[src/rtl/psum_requant_act.sv]
// rtl/psum_requant_act.sv - partial-sum requantiser: bias add, scale multiply, round/shift/saturate, activation
module psum_requant_act #(
    parameter int IN_DW   = 32,
    parameter int OUT_DW  = 8,
    parameter int MULT_DW = 16
) (
    input  logic                      wclk,
    input  logic                      rst_n,
    input  logic                      in_valid,
    output logic                      in_ready,
    input  logic signed [IN_DW-1:0]   psum_32b,
    input  logic signed [IN_DW-1:0]   bias,
    input  logic [MULT_DW-1:0]        scale_mult,
    input  logic [4:0]                shift,
    input  logic [1:0]                act_sel,
    input  logic                      clr_cnt,
    output logic                      out_valid,
    input  logic                      out_ready,
    output logic signed [OUT_DW-1:0]  out_8b,
    output logic                      sat_flag,
    output logic [15:0]               sat_count
);

    localparam int SW = IN_DW + 1;
    localparam int PW = IN_DW + MULT_DW + 1;
    localparam int RW = PW + 1;
    localparam int AW = OUT_DW + 2;

    localparam logic signed [RW-1:0] Q_MAX = RW'((1 << (OUT_DW - 1)) - 1);
    localparam logic signed [RW-1:0] Q_MIN = ~Q_MAX;
    localparam logic signed [AW-1:0] A_MAX = AW'((1 << (OUT_DW - 1)) - 1);
    localparam logic signed [AW-1:0] A_MIN = -A_MAX;
    localparam logic signed [AW-1:0] H_OFF = AW'(1 << (OUT_DW - 2));

    logic en;
    logic accept;

    // One global enable: the whole pipe freezes while the output register is blocked.
    assign en       = !out_valid || out_ready;
    assign in_ready = en;
    assign accept   = in_valid && en;

    // S1: bias add with saturation to the input range
    logic signed [SW-1:0]    sum_full;
    logic signed [IN_DW-1:0] sum_sat;
    logic                    sum_clamp;

    always_comb begin
        sum_full  = {psum_32b[IN_DW-1], psum_32b} + {bias[IN_DW-1], bias};
        sum_clamp = sum_full[SW-1] != sum_full[SW-2];
        sum_sat   = sum_full[IN_DW-1:0];
        if (sum_clamp)
            sum_sat = sum_full[SW-1] ? {1'b1, {(IN_DW-1){1'b0}}} : {1'b0, {(IN_DW-1){1'b1}}};
    end

    logic                    s1_valid;
    logic signed [IN_DW-1:0] s1_sum;
    logic [MULT_DW-1:0]      s1_mult;
    logic [4:0]              s1_shift;
    logic [1:0]              s1_act;
    logic                    s1_sat;

    always_ff @(posedge wclk or negedge rst_n) begin
        if (!rst_n) begin
            s1_valid <= 1'b0;
            s1_sum   <= '0;
            s1_mult  <= '0;
            s1_shift <= '0;
            s1_act   <= '0;
            s1_sat   <= 1'b0;
        end else if (en) begin
            s1_valid <= accept;
            s1_sum   <= sum_sat;
            s1_mult  <= scale_mult;
            s1_shift <= shift;
            s1_act   <= act_sel;
            s1_sat   <= sum_clamp;
        end
    end

    // S2: signed product against the zero-extended unsigned multiplier
    logic signed [PW-1:0] prod_a;
    logic signed [PW-1:0] prod_b;
    logic signed [PW-1:0] prod;

    always_comb begin
        prod_a = PW'(s1_sum);
        prod_b = PW'($signed({1'b0, s1_mult}));
        prod   = prod_a * prod_b;
    end

    logic                 s2_valid;
    logic signed [PW-1:0] s2_prod;
    logic [4:0]           s2_shift;
    logic [1:0]           s2_act;
    logic                 s2_sat;

    always_ff @(posedge wclk or negedge rst_n) begin
        if (!rst_n) begin
            s2_valid <= 1'b0;
            s2_prod  <= '0;
            s2_shift <= '0;
            s2_act   <= '0;
            s2_sat   <= 1'b0;
        end else if (en) begin
            s2_valid <= s1_valid;
            s2_prod  <= prod;
            s2_shift <= s1_shift;
            s2_act   <= s1_act;
            s2_sat   <= s1_sat;
        end
    end

    // S3: round-half-up shift, clamp to the output range, then activation
    logic signed [RW-1:0]     rnd_add;
    logic signed [RW-1:0]     r_sum;
    logic signed [RW-1:0]     r_shr;
    logic signed [OUT_DW-1:0] q;
    logic                     q_clamp;
    logic signed [AW-1:0]     q_ext;
    logic signed [AW-1:0]     act_ext;

    always_comb begin
        rnd_add = '0;
        if (s2_shift != 5'd0)
            rnd_add = RW'(1) <<< (s2_shift - 5'd1);
        r_sum   = RW'(s2_prod) + rnd_add;
        r_shr   = r_sum >>> s2_shift;
        q_clamp = 1'b0;
        q       = r_shr[OUT_DW-1:0];
        if (r_shr > Q_MAX) begin
            q       = Q_MAX[OUT_DW-1:0];
            q_clamp = 1'b1;
        end else if (r_shr < Q_MIN) begin
            q       = Q_MIN[OUT_DW-1:0];
            q_clamp = 1'b1;
        end
        q_ext   = AW'(q);
        act_ext = q_ext;
        case (s2_act)
            2'b01: begin
                if (q_ext[AW-1])
                    act_ext = '0;
            end
            2'b10: begin
                act_ext = (q_ext >>> 1) + H_OFF;
                if (act_ext[AW-1])
                    act_ext = '0;
                else if (act_ext > A_MAX)
                    act_ext = A_MAX;
            end
            2'b11: begin
                act_ext = q_ext <<< 1;
                if (act_ext > A_MAX)
                    act_ext = A_MAX;
                else if (act_ext < A_MIN)
                    act_ext = A_MIN;
            end
            default: act_ext = q_ext;
        endcase
    end

    always_ff @(posedge wclk or negedge rst_n) begin
        if (!rst_n) begin
            out_valid <= 1'b0;
            out_8b    <= '0;
            sat_flag  <= 1'b0;
        end else if (en) begin
            out_valid <= s2_valid;
            out_8b    <= act_ext[OUT_DW-1:0];
            sat_flag  <= s2_valid && (s2_sat || q_clamp);
        end
    end

    always_ff @(posedge wclk or negedge rst_n) begin
        if (!rst_n)
            sat_count <= '0;
        else if (clr_cnt)
            sat_count <= '0;
        else if (out_valid && out_ready && sat_flag && (sat_count != 16'hFFFF))
            sat_count <= sat_count + 16'd1;
    end

endmodule

[config.mk]
export PLATFORM = asap7
export DESIGN_NAME = psum_requant_act
export DESIGN_NICKNAME = d
export VERILOG_FILES = /design/src/rtl/psum_requant_act.sv
export SDC_FILE = /design/constraint.sdc
export NUM_CORES = 2
export LEC_CHECK = 0
export ABC_AREA = 1
export BUFFER_PORTS_ARGS = -buffer_cell BUFx4_ASAP7_75t_R
export CORE_MARGIN = 2
export CORE_UTILIZATION = 55
export CORNER = TC
export DETAILED_ROUTE_END_ITERATION = 6
export GPL_TIMING_DRIVEN = 0
export PLACE_DENSITY = 0.72
export SKIP_LAST_GASP = 1
export SYNTH_ARGS = -nofsm -noshare
export SYNTH_HDL_FRONTEND = slang
export SYNTH_SLANG_ARGS = --single-unit
[constraint.sdc]
# times in ps, capacitances in fF
create_clock -name wclk -period 1890 [get_ports wclk]
set_input_delay 378 -clock wclk [delete_from_list [all_inputs] [get_ports wclk]]
set_output_delay 378 -clock wclk [all_outputs]
set_load 2 [all_outputs]
==> impl_metrics.toml <==
[clock_tree]
cts_tree = "done"
cts_setup_buffers = 0
cts_made_buffers = 17
clock_sinks = 141
cts_root_buf = "BUFx8"
htree_levels = 4
clk_latency_ps = 92
cts_buffer_depth = 2
cts.clk_slew.worst_paths_ps = 16
cts_resized = 0
postCtsHoldBufs = 0

[sta]
finalSetupViolations = 0
final-max-slew-violation-count = 0
max_slew_margin = 0.515
skew_ps = 15.9
rsz0062_at_grt = "false"
min_period_ps = 1229
timing.fmax_mhz = 814
tns_ps = 0
final-hold-violation-count = 0
period_share = 0.650
tightest_slew_ps = 155

[min_path]
min_path_type = "reg -> reg"

[placed_design]
postPlaceCellArea_sq_um = 568
place.gp.congestion = 0.670
port_buffers = 118
hpwlAfterDp_um = 12900

[routing]
detail_route.wl_per_cell_um = 2.58
wirelength_um = 14400
firstDrtPassIters = 4
drt_iter0_markers = 918
drtAntennaViolNets = 0
routed_via_density = 7.39
vias = 41400
drc_errors = 0

[floorplan]
die_y_um = 35.4
rows = 115
io_pins = 119
start_util = 0.557
fp.dieW_um = 35.4
dieArea_sq_um = 1250
coreArea_sq_um = 971

[global_route]
grt_overflow_total = 0
grt_pass1_wl_um = 21700
grt_pass1_vias = 38300
groute.usage.overall = 0.138
grt_max_degree = 54

[setup_path]
timing.critical_path.from_type = "register"
end_kind = "register"
critPathKind = "reg -> reg"
crit_fanout = 10
cp.required_ps = 1950
cpPeakStageDelay_ps = 87
cp_slowest_cell = "DFFASRHQNx1"
arrival_ps = 1288

[yosys]
synth_flop_cell = "DFFASRHQNx1"
ys_types = 45
avgSynthCellArea_sq_um = 0.108
seq_area_frac_synth = 0.0988
syn_inst = 5021
yosysWarningCount = 1
synth_area_sq_um = 541
synthArstFlopShare = 1.00
synth-seq-cells = 141

[layout]
layout-drive-gt1-share = 0.189
syn_to_final_growth_pct = 6.66
num-fill-cells = 5687
final_core_util = 0.594
final_cell_mix = "INVx1 (1142), NOR2x1 (814), FAx1 (470), AOI21x1 (385), OAI21x1 (362)"
num-nets-final = 5862
final_cell_area_sq_um = 577
final_common_cell = "INVx1"
diodes = 0

[run]
maxCapViolations = 0

[outcome]
status = "finished, final reports clean"
## cell type report
class	instances	area, sq um	share of cell area
Buffer	232	18.9	0.0328
Clock buffer	18	5.51	0.00955
Clock inverter	14	3.08	0.00533
Inverter	1153	50.6	0.0878
Multi-Input combinational cell	3494	418	0.724
Sequential cell	141	53.5	0.0926
Tap cell	288	8.40	0.0146
Tie cell	141	6.17	0.0107
Timing Repair Buffer	120	12.9	0.0224
## registers in the layout, summed over array words and instances (netlist names), 2 cells and up
register	count
out_8b	8
s1_act	2
s1_mult	16
s1_shift	5
s1_sum	32
s2_act	2
s2_prod	49
s2_shift	5
sat_count	16
## per-layer routing
| metal | wire length [um] | vias up | track usage |
|---|---|---|---|
| M4 | 1650 | 417 | 0.0332 |
| M6 | 0 | 2 | 0 |
| M2 | 4290 | 23400 | 0.281 |
| M7 | 4 | - | 0 |
| M3 | 7660 | 2948 | 0.306 |
| M1 | - | 14700 | - |
| M5 | 816 | 4 | 0.0471 |
## path summary, 6_finish.rpt
| check | from | end | slack (ps) | cells past startpoint |
|---|---|---|---|---|
| worst max-delay path | s1_mult[3] | s2_prod[48] | 661 | 36 |
| worst min-delay path | sat_flag | sat_flag | 57 | 1 |
| worst max register to register | s1_mult[3] | s2_prod[48] | 661 | 36 |
| worst min register to register | sat_flag | sat_flag | 57 | 1 |
| max in group asynchronous | rst_n | s2_prod[37] | 1405 | 3 |
| min in group asynchronous | rst_n | out_8b[1] | 296 | 1 |
## per-stage QoR
step                      std cells  worst slack [ps]  hold WS, ps
final                          5601               661         56.8
after global routing           5601               609         58.9
after CTS                      5601               654         56.7
after detailed placement       5569               615         57.1
after global placement         5567               620         57.1
after floorplan                5161               732         54.4
## cells by family after synthesis
| group | share of synthesized area |
|---|---|
| DFF | 0.0988 |
| adders and majority gates | 0.180 |
| buffers and inverters | 0.129 |
| and+or+nand+nor | 0.279 |
| xor gates and xnor gates | 0.0830 |
| other | 0.0000809 |
| AOI/OAI and AO/OA | 0.230 |
## Yosys cell counts, drive strengths merged (5+ instances only)
cell type / n / area, sq um
OA21: 32 / 3.27
AND4: 9 / 0.919
MAJ: 11 / 1.44
AND3: 63 / 5.51
AND2: 241 / 21.2
AO32: 10 / 1.17
DFFASRHQN: 141 / 53.5
INV: 1153 / 50.6
XOR2: 256 / 41.1
AOI211: 5 / 0.875
NAND3: 72 / 11.5
FA: 470 / 95.9
OA211: 6 / 0.700
BUF: 232 / 18.9
AOI21: 385 / 44.9
NOR3: 29 / 4.78
OR3: 18 / 1.57
OR2: 9 / 0.787
OAI21: 362 / 42.2
OAI22: 10 / 1.46
AO21: 247 / 21.6
AO221: 45 / 6.56
XNOR2: 24 / 3.85
NOR2: 826 / 73.0
NAND2: 347 / 31.2
## critical path, delay by kind of cell (launching register included)
family | cells | cell delay (ps)
fa+ha+maj | 6 | 326
buf+inv | 7 | 214
compound gates | 16 | 394
simple gates | 7 | 166
flops | 1 | 87
Power is not shown: default switching activity piles up to over one toggle a cycle in this logic, so the estimate is an artifact.
